File: config.mk
export PLATFORM = asap7
export DESIGN_NAME = magnitude_comparator
export DESIGN_NICKNAME = d
export VERILOG_FILES = /design/src/rtl/magnitude_comparator.sv
export SDC_FILE = /design/constraint.sdc
export NUM_CORES = 1
export LEC_CHECK = 0
export ABC_AREA = 1
export BUFFER_PORTS_ARGS = -buffer_cell BUFx2_ASAP7_75t_R
export CAP_MARGIN = 15
export CORE_AREA = 1 1 7.5 7.7
export CORNER = WC
export CTS_CLUSTER_SIZE = 30
export DETAILED_ROUTE_END_ITERATION = 8
export DIE_AREA = 0 0 8.5 8.7
export PLACE_DENSITY = 0.73
export SLEW_MARGIN = 5
export SYNTH_ARGS = -nofsm -noshare
export SYNTH_HDL_FRONTEND = slang
export SYNTH_SLANG_ARGS = --single-unit
File: constraint.sdc
# times in ps, capacitances in fF
create_clock -name clk -period 520 [get_ports clk]
set_clock_uncertainty 15 [all_clocks]
set_input_delay 52 -clock clk [delete_from_list [all_inputs] [get_ports clk]]
set_output_delay 52 -clock clk [all_outputs]
set_load 3 [all_outputs]
File: src/rtl/magnitude_comparator.sv
// Registered magnitude comparator: one-hot eq/gt/lt flags plus max, min and
// |A-B| for SIZE-bit operands, unsigned or two's-complement, one-cycle latency.
module magnitude_comparator #(
  parameter int SIZE = 5
) (
  input  logic            clk,
  input  logic            rst_n,
  input  logic            in_valid,
  input  logic            signed_mode,
  input  logic [SIZE-1:0] A,
  input  logic [SIZE-1:0] B,
  output logic            out_valid,
  output logic            aequalsb,
  output logic            agreaterb,
  output logic            alesserb,
  output logic [SIZE-1:0] max_val,
  output logic [SIZE-1:0] min_val,
  output logic [SIZE-1:0] abs_diff
);

  typedef struct packed {
    logic            eq;
    logic            gt;
    logic            lt;
    logic [SIZE-1:0] mx;
    logic [SIZE-1:0] mn;
    logic [SIZE-1:0] df;
  } res_t;

  res_t            res_d, res_q;
  logic            vld_d, vld_q;
  logic [SIZE-1:0] sign_mask, a_key, b_key, mx, mn;

  always_comb begin
    vld_d = in_valid;
    res_d = res_q;
    // Flipping the sign bit maps two's-complement order onto unsigned order.
    sign_mask           = '0;
    sign_mask[SIZE-1]   = signed_mode;
    a_key               = A ^ sign_mask;
    b_key               = B ^ sign_mask;
    mx                  = A;
    mn                  = B;
    if (in_valid) begin
      if (a_key < b_key) begin
        mx = B;
        mn = A;
      end
      res_d.eq = (A == B);
      res_d.gt = (a_key > b_key);
      res_d.lt = (a_key < b_key);
      res_d.mx = mx;
      res_d.mn = mn;
      res_d.df = mx - mn;
    end
  end

  always_ff @(posedge clk or negedge rst_n) begin
    if (!rst_n) begin
      vld_q <= 1'b0;
      res_q <= '0;
    end else begin
      vld_q <= vld_d;
      res_q <= res_d;
    end
  end

  assign out_valid = vld_q;
  assign aequalsb  = res_q.eq;
  assign agreaterb = res_q.gt;
  assign alesserb  = res_q.lt;
  assign max_val   = res_q.mx;
  assign min_val   = res_q.mn;
  assign abs_diff  = res_q.df;

endmodule

# Word-level counts from Yosys, hierarchy flattened
# Index checks and enable logic that the tools add are counted.
word_totals:
  out_inout_bits: 19
  in_bits: 14
  elab_cells: 17
  reg_bits: 19
op_classes:
  addsub: 1
  order_cmp: 2
  mux: 4
  bitwise: 2
  n_eq_ne: 1
ops:
  columns: ["cell", "n"]
  rows:
  - ["5-bit two-way mux", 4]
  - ["5-bit bitwise XOR", 2]
  - ["5-bit == test", 1]
  - ["5-bit greater-than comparator", 1]
  - ["5-bit less-than comparator", 1]
  - ["5-bit subtractor", 1]

# Logic depth before layout (Yosys ltp)
# Gate-level depths: netlist (run 1).
depth:
  ltp_word: 5
  ltp_mapped: 13

# Worst setup path before layout (run 1)
# OpenSTA, ideal clock, no wires.
synth_path:
  path_kind: "input-to-reg"
  startpoint: "in B[2]"
  endpoint: "reg res_q, in the netlist abs_diff[3]"
  stages: 13
  n_path_buf: 2
  arrival_ps: 414.0
  required_time_ps: 467.8
  setup_slack_ps: 53.8
  path_cell_list: "BUFx6f -> XNOR2x1 -> NAND2x2 -> OAI21x1 -> AOI21x1 -> BUFx6f -> NAND2x1 -> OAI21x1 -> NAND2x2 -> OAI21x1 -> OAI21x1 -> NAND2x1 -> AOI21x1"
synth_between:
  elab_chain_len: 5
synth_rtl:
  columns: ["element", "line_no", "source"]
  rows:
  - ["from (decl)", "11", "input logic [SIZE-1:0] B,"]
  - ["5-bit bitwise XOR", "41", "b_key = B ^ sign_mask;"]
  - ["5-bit less-than comparator", "45", "if (a_key < b_key) begin"]
  - ["5-bit two-way mux", "45", null]
  - ["5-bit two-way mux", "44", "if (in_valid) begin"]
  - ["5-bit subtractor (*)", "54", "res_d.df = mx - mn;"]
  - ["to (signal assigned)", "64", "res_q <= res_d;"]
  - ["to (decl)", "30", "res_t res_d, res_q;"]
# Mark *: on every way between the ends. The rest lies on a longest branch, timed or not. The select of a mux whose other input is x is not followed.
# A chain may end at the register's enable or synchronous reset.

# Final worst setup path (run 1)
layout_path:
  startpoint: "in A[1]"
  endpoint: "reg res_q, in the netlist abs_diff[3]"
layout_between:
  elab_chain_len: 5
layout_rtl:
  columns: ["element", "line_no", "source"]
  rows:
  - ["from (decl)", "10", "input logic [SIZE-1:0] A,"]
  - ["5-bit bitwise XOR", "40", "a_key = A ^ sign_mask;"]
  - ["5-bit less-than comparator", "45", null]
  - ["5-bit two-way mux", "45", null]
  - ["5-bit two-way mux", "44", null]
  - ["5-bit subtractor (*)", "54", null]
# Marks and branches as above.

==> impl_summary.md, run 1 <==
Status
The flow ran to the end, and the final reports show no timing, DRC or antenna violations.

Finish
The number of nets at the end of the flow is 241. The diode insertion count for antenna repair is 0. The cell area after layout is 25.5 µm². The final core utilization is 61.2%. The area used by multi-input combinational logic is 10.6 µm².

From synthesis to final layout, the design area changed by 26.6%. The area taken by flip-flops and latches is 7.20 µm². The final-layout fill cell count is 248. The share of layout cells above drive strength 1 is 27.9%.

CTS
TritonCTS built the clock tree. The H-tree level count is 1. The count of cells resized by post-cts repair is 0. The later pin in the worst-skew pair is clocked with a latency of 67 ps. The CTS buffer count is 3.

The buffer cell driving the clock tree root is BUFx2_ASAP7_75t_R. After clock tree synthesis, the clock-pin slew on the worst setup and hold paths is 49 ps. The clock net in this run drives a total of 19 sinks.

Post-CTS timing repair inserted 0 buffers for setup. The clock passes through at most 2 buffers.

Placed design
The HPWL after detailed placement is 290 µm. Prior to clock tree synthesis, the placed netlist has a worst setup slack of 1.65 ps. At the end of routability-driven placement, the weighted congestion stood at 0.489.

After detailed placement, the total cell area comes to 24.8 µm². Buffers placed on the I/O ports in this run total 32.

Global route
The maximum number of pins on one net before global-route repair is 15. The total routing resource utilization after global routing is 6.00%. The first global-routing pass estimated 567 µm of wire.

The number of global-route vias before repair was 1324. After global routing the overflow that remains totals 0.

STA
The final count of hold timing violations is 0. The number of pins exceeding their max-slew limit in the final report is 0. The setup TNS is 0 ps. Final hold analysis gives a worst-case slack of 11.9 ps.

The upper clock frequency limit is 2.27 GHz. The final critical path takes up 84.6% of the cycle. The worst pin sits at a relative slew slack of 53.6%. The final critical-path required period is 440 ps. Setup repair after global routing left no endpoint under its margin. The least setup slack across all paths after layout is 80.3 ps.

The slew of the pin with the lowest slew margin is 148 ps. The final number of setup-violating endpoints is 0.

Flow run
The max-cap violation count is 0.

Detailed routing
The first-pass iteration count of the detailed router is 3. The first routing iteration left 21 violations. The number of vias per cell is 5.27. After detailed routing, the average wire length per cell comes to 1.22 µm.

The total detailed-routing wirelength is 334 µm. Detailed routing inserted a total of 1444 vias. In this run the remaining antenna-violating nets after routing total 0. The DRC violation count after routing is 0.

Logic synthesis
Averaged over all synthesized cells, the footprint is 0.123 µm². The adder and majority gate portion of the synthesized area is 0%. After synthesis, flip-flops and latches occupy 35.8% of the total area. The summed instance area of the synthesized netlist is 20.1 µm². The dominant combinational cell family by area after synthesis is compound AO/OA/AOI/OAI gates. The number of warnings reported in the yosys synthesis log is 1. The simple-gate share of the synthesized area is 21.5%.

The post-synthesis instance total is 164. The count of different cell masters after synthesis is 22. The synthesized design contains 19 register bits. The fraction of the mapped netlist area in compound gates is 26.9%. The synthesized netlist devotes 4.06% of its cell area to XOR and XNOR gates.

Floorplan
The starting density of the core is 48.4%. The floorplan step defined a core boundary enclosing 41.6 µm². The count of boundary I/O pins is 33. The die is 8.50 µm wide.

The die outline height is 8.70 µm. The full die area is 74.0 µm². The number of placement rows is 24.

Power and ir drop
The switching power share of the total is 39.7%. Cell internal power was estimated by the tool at 0.0627 mW. The power share of the clock group is 20.2%. The cell area power density is 4090 nW/µm². Combinational logic is responsible for 44.6% of the overall power.

The share of total power dissipated in sequential elements is 35.2%. The worst-case IR drop observed on VDD is 880 µV. Summed over all cells, the static leakage comes to 215 nW. The reported net switching power is 0.0415 mW.

Critical path
The critical path starts at A[1]. The startpoint class of the critical path is an input pin. The start of the worst register-to-register path is abs_diff[3]. STA classifies the critical path endpoint as a flop.

The setup path with the least slack is of type in -> reg. The data arrival time of the worst path is 462 ps. The largest fanout on the critical path is 9. STA puts the critical path data required time at 543 ps.

Worst hold path
The worst hold-check path type is in -> async.
-- sequential cells by signal, summed over array words and instances, names as in the netlist --
signal / flops
min_val: 5
abs_diff: 5
aequalsb: 1
agreaterb: 1
out_valid: 1
alesserb: 1
max_val: 5
-- power by group through the flow --
| stage | Clock [mW] | Combinational (mW) | Sequential, mW |
|---|---|---|---|
| floorplan | 0 | 0.0355 | 0.0372 |
| global placement | 0 | 0.0463 | 0.0376 |
| detailed placement | 0 | 0.0465 | 0.0377 |
| CTS | 0.0212 | 0.0470 | 0.0369 |
| global route | 0.0221 | 0.0491 | 0.0371 |
| finish | 0.0210 | 0.0466 | 0.0368 |
-- through the flow --
stage          total power, mW  std cells
4_1_cts                  0.105        274
6_report                 0.104        274
5_1_grt                  0.108        274
3_3_place_gp            0.0838        266
2_1_floorplan           0.0727        182
3_5_place_dp            0.0842        266
-- cell usage after synthesis, drive strengths merged --
cell,number,area [µm²]
AO22,1,0.131
BUF,7,0.671
AND2,2,0.175
NAND2,17,1.66
INV,37,1.65
NOR2,20,1.75
TIEHI,1,0.0437
AND3,1,0.0875
DFFASRHQN,19,7.20
AO21,16,1.40
OA21,1,0.102
XNOR2,5,0.816
NAND3,3,0.481
OAI21,21,2.45
AOI211,1,0.175
AOI21,10,1.17
OR3,2,0.175
-- cell usage in the layout, fill, tap and decap left out, drive strengths merged --
| master | instances |
|---|---|
| OR3 | 2 |
| AO21 | 16 |
| AND2 | 2 |
| NAND3 | 3 |
| AND3 | 1 |
| NAND2 | 17 |
| OA21 | 1 |
| AOI21 | 10 |
| TIEHI | 19 |
| BUF | 51 |
| NOR2 | 20 |
| AO22 | 1 |
| AOI211 | 1 |
| DFFASRHQN | 19 |
| XNOR2 | 5 |
| OAI21 | 21 |
| INV | 37 |
-- repair_timing --
item                       4_1_cts  5_1_grt
setup endpoints to repair        0        0
hold buffers                     4        0
hold endpoints to repair        20        0
-- worst max-delay path, stage by stage --
cell and delay [ps]:
BUFx2_ASAP7_75t_R 28, XNOR2x2_ASAP7_75t_R 66, NAND2x2_ASAP7_75t_R 26, OAI21x1_ASAP7_75t_R 19, AOI21x1_ASAP7_75t_R 55, BUFx2_ASAP7_75t_R 74, OAI21x1_ASAP7_75t_R 29, NAND2x1_ASAP7_75t_R 31
OAI21x1_ASAP7_75t_R 23, OAI21x1_ASAP7_75t_R 22, NAND2x1_ASAP7_75t_R 19, AOI21x1_ASAP7_75t_R 18
-- final timing paths --
kind	end	slack, ps	depth (start not counted)
max	abs_diff[3]	80	12
min	min_val[2]	12	3
max reg2reg	abs_diff[3]	316	3
min reg2reg	abs_diff[1]	66	1
max in group asynchronous	out_valid	383	4
min in group clk	out_valid	14	2
-- layout make-up --
class / instances / share of cell area, %
clock buffer: 4 / 1.66
inverter: 37 / 6.46
tap: 48 / 5.49
tie: 19 / 3.26
timing repair buffer: 47 / 13.4
sequential: 19 / 28.2
multi-input combinational: 100 / 41.5
-- cells by family after synthesis --
kind of cell           count (synthesis)
AO/OA/AOI/OAI                         50
AND/OR/NAND/NOR                       45
buffers and inverters                 44
flip-flops                            19
XOR/XNOR                               5
other                                  1
-- routing by layer --
| metal | GRT usage, % | wire (µm) | part of all wire, % |
|---|---|---|---|
| M2 | 13.9 | 132 | 40 |
| M3 | 11.1 | 158 | 47 |
| M4 | 1.34 | 23 | 6.9 |
| M5 | 3.07 | 19 | 5.7 |
| M6 | 0 | 0 | 0 |
| M7 | 0 | 0 | 0 |
Note: power is estimated with default switching activity, not from simulation.
==> run 2, diff against run 1 <==
Settings changed: PLACE_DENSITY 0.73 to 0.76.
Clock period 520 ps to 400 ps, I/O delays scaled along.
==> impl_summary.md, run 2 (synthesis results as in run 1) <==
Critical path
The required arrival time at the worst endpoint is 423 ps. The logic depth of the worst path, buffers included is 12. The master of the slowest instance on the critical path is XNOR2x2_ASAP7_75t_R. Counting cells, the worst reg-to-reg path comes to 3. The largest fanout on the critical path is 7.

The worst setup path is launched from an input pin. The cell class contributing the biggest share of worst-path delay is compound AO/OA/AOI/OAI gates. The highest cell delay on the worst timing path is 58 ps. The worst setup path is captured at a flop.

The signal on the critical path passes through BUFx2, XNOR2x2, NAND2x1, OAI21x1, AOI21x1, BUFx3, INVx2, OAI21x1, NAND3x1, NAND3x1, NAND2x1, AOI21x1. The number of buffers and inverters on the critical path is 3. For the worst setup path, the data arrival time is 411 ps. The critical path is of the in -> reg type.

Floorplan
Measured along the x axis, the die boundary spans 8.50 µm. The die covers 74.0 µm². The count of boundary I/O pins is 33. The number of placement rows is 24. The die outline height is 8.70 µm.

After floorplanning, the core was sized to cover 41.6 µm². The starting density of the core is 48.4%.

Placed design
At the placement stage, the worst setup path has a slack of -87.5 ps. The placer congestion estimate is 0.488. Detailed placement finished with a half-perimeter wire length of 303 µm. The standard cell area after detailed placement is 26.8 µm². The quantity of I/O buffers inserted on ports is 32.

Finish
The signed area change from the synthesized netlist to the final layout is 38.5%. The diode insertion count for antenna repair is 0. The library cells used most frequently in the layout, excluding fill and tap cells, are 66 x BUFx2_ASAP7_75t_R, 34 x INVx1_ASAP7_75t_R, 21 x OAI21x1_ASAP7_75t_R. The post-route netlist has 37.2% of its cells at a drive strength greater than 1.

The most frequent standard cell in the layout excluding fill and tap cells is BUFx2_ASAP7_75t_R. The cell area after layout is 27.9 µm². The number of nets at the end of the flow is 268.

STA
The headroom to the max-slew limit is 54.7%. The upper clock frequency limit is 2.58 GHz. The smallest clock period supported by the final layout is computed as 388 ps. The number of pins exceeding their max-slew limit in the final report is 0. Setup violations remaining at the end of the flow were counted as 0. The final count of hold timing violations is 0. Of the available clock period, the critical path in the final layout requires 97.0%. At the pin with the least slew margin, the transition time is 145 ps. The worst-case hold slack is 8.11 ps.

The worst path meets setup with 12.1 ps of slack.

Detailed routing
The detailed-route wire length per cell is 1.19 µm. The total detailed-routing wirelength is 357 µm. The detailed router put a total of 124 µm of wire on M2. Dividing the detail-routed via count by the number of cells gives 5.10. Detailed routing inserted a total of 1535 vias. Summed over all nets, wire length on M4 after detailed routing comes to 27 µm.

After detailed routing, the M3 layer carries 185 µm of wire. After detailed routing, the number of remaining DRC violations is 0. The pre-antenna-repair detailed-routing pass consisted of 2 iterations. The residual antenna-violating net count after detailed routing is 0. The count of routing violations after the opening detailed-route iteration is 13.

Power and ir drop
Power spread over the standard cell area amounts to 5210 nW/µm². The worst-case IR drop observed on VDD is 1280 µV. The analysis attributes to cell leakage a power of 250 nW.

CTS
In this run the number of H-tree levels came out at 1. The clock tree buffer depth is 2. The tree is rooted in a BUFx2_ASAP7_75t_R. The CTS buffer count is 3. The latest clock arrival within the worst-skew pair is 68 ps.

After clock tree synthesis, the clock-pin slew on the worst setup and hold paths is 52 ps. The TritonCTS clock tree is built. The clock sink count is 19.

Global route
The global route total overflow is 0. Entering global routing, the biggest net connects 25 pins. The global-route wire length before repair is 630 µm. The total routing resource utilization after global routing is 6.70%. The number of global-route vias before repair is 1569.

Worst hold path
The worst hold-check path type is in -> reg. The hold path depth is 2.

Flow run
The tool flagged a number of max-cap violations equal to 0.

Status
The flow ran to the end, and the final reports show no timing, DRC or antenna violations.
## run 2: cell types whose count changed in the layout (fill, tap and decap cells not counted), sizes merged
| cell | before | now |
|---|---|---|
| BUF | 51 | 78 |
## run 2: metal layers
| metal | up-vias | share of wire, % | GRT usage [%] |
|---|---|---|---|
| M2 | 788 | 35 | 13.8 |
| M5 | 0 | 5.3 | 3.30 |
| M4 | 20 | 7.6 | 1.92 |
| M1 | 661 | - | - |
| M6 | 0 | 0 | 0 |
| M7 | - | 0 | 0 |
| M3 | 66 | 52 | 13.7 |
## run 2: area by class of cell
cell class | instances | area (µm²)
flip-flops and latches | 19 | 7.20
well taps | 48 | 1.40
tie cells | 19 | 0.831
fillers | 245 | 13.8
multi-input cells | 100 | 10.7
repair buffers | 74 | 5.61
inverters | 37 | 1.66
clock buffers | 4 | 0.423
## run 2: where the power goes
group	internal [mW]	switching, mW
Combinational	0.0303	0.0392
Clock	0.0142	0.0135
Sequential	0.0438	0.00386
Total	0.0883	0.0566
## run 2: per-stage QoR
step | TNS, ps | power [mW] | instances | util (%)
6_report | 0 | 0.145 | 301 | 66.9
5_1_grt | -3.91 | 0.151 | 301 | 66.9
4_1_cts | 0 | 0.145 | 298 | 66.2
3_5_place_dp | -658 | 0.116 | 290 | 64.4
3_3_place_gp | -558 | 0.115 | 290 | 64.4
2_1_floorplan | -170 | 0.0954 | 182 | -
## run 2: what timing repair did
item                                    CTS  global route
resized for setup                         0             5
endpoints found under the hold margin    19             0
endpoints found under the setup margin    4             4
hold buffers                              2             0
pin swaps                                 1             7
setup buffers                             2             3
## run 2: final timing paths
check | startpoint | end | slack [ps]
worst max-delay path | A[4] | abs_diff[3] | 12
worst min-delay path | in_valid | out_valid | 8
worst max register to register | abs_diff[3] | abs_diff[3] | 191
worst min register to register | abs_diff[4] | abs_diff[4] | 65
min in group asynchronous | rst_n | min_val[2] | 9
max in group asynchronous | rst_n | abs_diff[1] | 321
==> run 3, diff against run 2 <==
Settings changed: CTS_BUF_LIST set to BUFx2_ASAP7_75t_R.
==> impl_summary.md, run 3 (synthesis results as in run 1) <==
Status
The flow ran to the end, and the final reports show no timing, DRC or antenna violations.

Detailed routing
The number of vias per cell is 5.11. The total detailed-routing wirelength is 357 µm. After detailed routing, the number of remaining DRC violations is 0. The first TritonRoute pass finished after 2 iterations. The first routing iteration left 21 violations.

The detail route stage leaves a number of antenna-violating nets equal to 0. Across all layers, the routed design uses 1537 vias. The detailed-route wire length per cell is 1.19 µm.

Placed design
The placer congestion estimate is 0.488. Once detailed placement completed, the half-perimeter wirelength came to 303 µm. The standard cell area after detailed placement is 26.8 µm². In this run, placement finished with an instance count of 290.

OpenSTA, run right after detailed placement, puts the worst setup slack at -87.5 ps. Input and output buffers added on the ports amount to 32.

STA
The final count of hold timing violations is 0. Once routing completed, OpenROAD measured the worst setup slack at 12.1 ps. For the pin with the worst max-slew slack, the measured transition is 146 ps.

Setup violations remaining at the end of the flow were counted as 0. The tightest hold path in the finished design has a slack of 8.18 ps. Adding up every negative setup slack in the final design gives 0 ps.

The upper clock frequency limit is 2.58 GHz. Subtracting the final worst setup slack from the clock period gives 388 ps. The fraction of the cycle the final worst path needs is 97.0%. The number of pins exceeding their max-slew limit in the final report is 0. In this run the tightest slew margin relative to its limit is 54.4%.

CTS
The tree is rooted in a BUFx2_ASAP7_75t_R. TritonCTS created 3 clock buffers. TritonCTS built the clock tree. The clock passes through at most 2 buffers. The clock sink count is 19. The H-tree level count is 1.

The latest clock arrival within the worst-skew pair is 68 ps. The clock transition at the registers of the reported paths is 52 ps.

Critical path
STA classifies the critical path endpoint as a flop. The startpoint class of the critical path is an input pin. In this run the worst path has a maximum fanout of 7. The data arrival time of the worst path is 411 ps.

The critical path is of the in -> reg type. The required arrival time at the worst endpoint is 423 ps.

Finish
The filler-free cell count of the finished design is 301. Summing all non-filler instances in the final layout gives an area of 27.7 µm². Of the cells placed in the final design, the portion with a size suffix greater than 1 is 37.2%. The library cells used most frequently in the layout, excluding fill and tap cells, are 66 x BUFx2_ASAP7_75t_R, 34 x INVx1_ASAP7_75t_R, 21 x OAI21x1_ASAP7_75t_R. The number of nets at the end of the flow is 268. The area used by multi-input combinational logic is 10.7 µm². The layout has 245 filler cells.

0 antenna diodes ended up in the layout. Leaving out fill and tap cells, the most frequent cell in the layout is BUFx2_ASAP7_75t_R. The final core utilization is 66.6%. The signed area change from the synthesized netlist to the final layout is 37.7%. The area taken by flip-flops and latches is 7.20 µm².

Power and ir drop
The maximum VDD drop is 1190 µV. For this design the static power due to leakage is 247 nW. The cell area power density is 4950 nW/µm².

Summing internal, switching and leakage power gives 0.137 mW.

Floorplan
The area of the placeable core is 41.6 µm². 33 I/O pins were placed. The floorplan step set the die height to 8.70 µm. The die covers 74.0 µm².

Once the floorplan was initialized, standard cells occupied 48.4% of the core. After floorplanning, the core was divided into 24 placement rows. The floorplan step set the die width to 8.50 µm.

Global route
For this run the aggregate overflow at the end of global routing stands at 0. The first global-routing pass estimated 629 µm of wire. The number of global-route vias before repair came to 1566. The maximum number of pins on one net before global-route repair is 25. For this run, the total global-route usage over all layers was measured as 6.69%.

Flow run
The tool flagged a number of max-cap violations equal to 0.

Worst hold path
The worst hold-check path type is in -> reg.
## run 3: timing repair
item                                    4_1_cts  5_1_grt
hold endpoints to repair                     19        0
endpoints found under the setup margin        4        4
hold buffers                                  2        0
resized for setup                             0        5
setup buffers                                 2        3
pin swaps                                     1        7
## run 3: final cells by class
class | count | share of cell area (%)
tie cells | 19 | 3.00
inverters | 37 | 5.99
repair buffers | 74 | 20.2
clock buffers | 3 | 0.789
clock inverters | 1 | 0.210
well taps | 48 | 5.05
flip-flops and latches | 19 | 26.0
multi-input cells | 100 | 38.7
## run 3: power breakdown
group	total (mW)	switching (mW)	internal [mW]
Sequential	0.0477	0.00386	0.0438
Clock	0.0199	0.0133	0.00658
Combinational	0.0697	0.0392	0.0303
## run 3: final timing paths
| path | from | to | slack [ps] | depth (start not counted) |
|---|---|---|---|---|
| max in group asynchronous | rst_n | abs_diff[1] | 319 | 3 |
| worst min register to register | abs_diff[4] | abs_diff[4] | 65 | 1 |
| min in group asynchronous | rst_n | min_val[2] | 9 | 3 |
| worst max register to register | abs_diff[3] | abs_diff[3] | 191 | 3 |
| worst min-delay path | in_valid | out_valid | 8 | 2 |
| worst max-delay path | A[4] | abs_diff[3] | 12 | 12 |
## run 3: worst max-delay path, cell delays in order
cell,delay (ps)
BUFx2_ASAP7_75t_R,23
XNOR2x2_ASAP7_75t_R,58
NAND2x1_ASAP7_75t_R,25
OAI21x1_ASAP7_75t_R,24
AOI21x1_ASAP7_75t_R,51
BUFx3_ASAP7_75t_R,45
INVx2_ASAP7_75t_R,12
OAI21x1_ASAP7_75t_R,38
NAND3x1_ASAP7_75t_R,26
NAND3x1_ASAP7_75t_R,32
NAND2x1_ASAP7_75t_R,19
AOI21x1_ASAP7_75t_R,18
## run 3: metal layers
metal  track usage, %  routed length [µm]
M2               13.8                 125
M3               13.7                 185
M4               1.92                  26
M5               3.30                  19
M6                  0                   0
M7                  0                   0
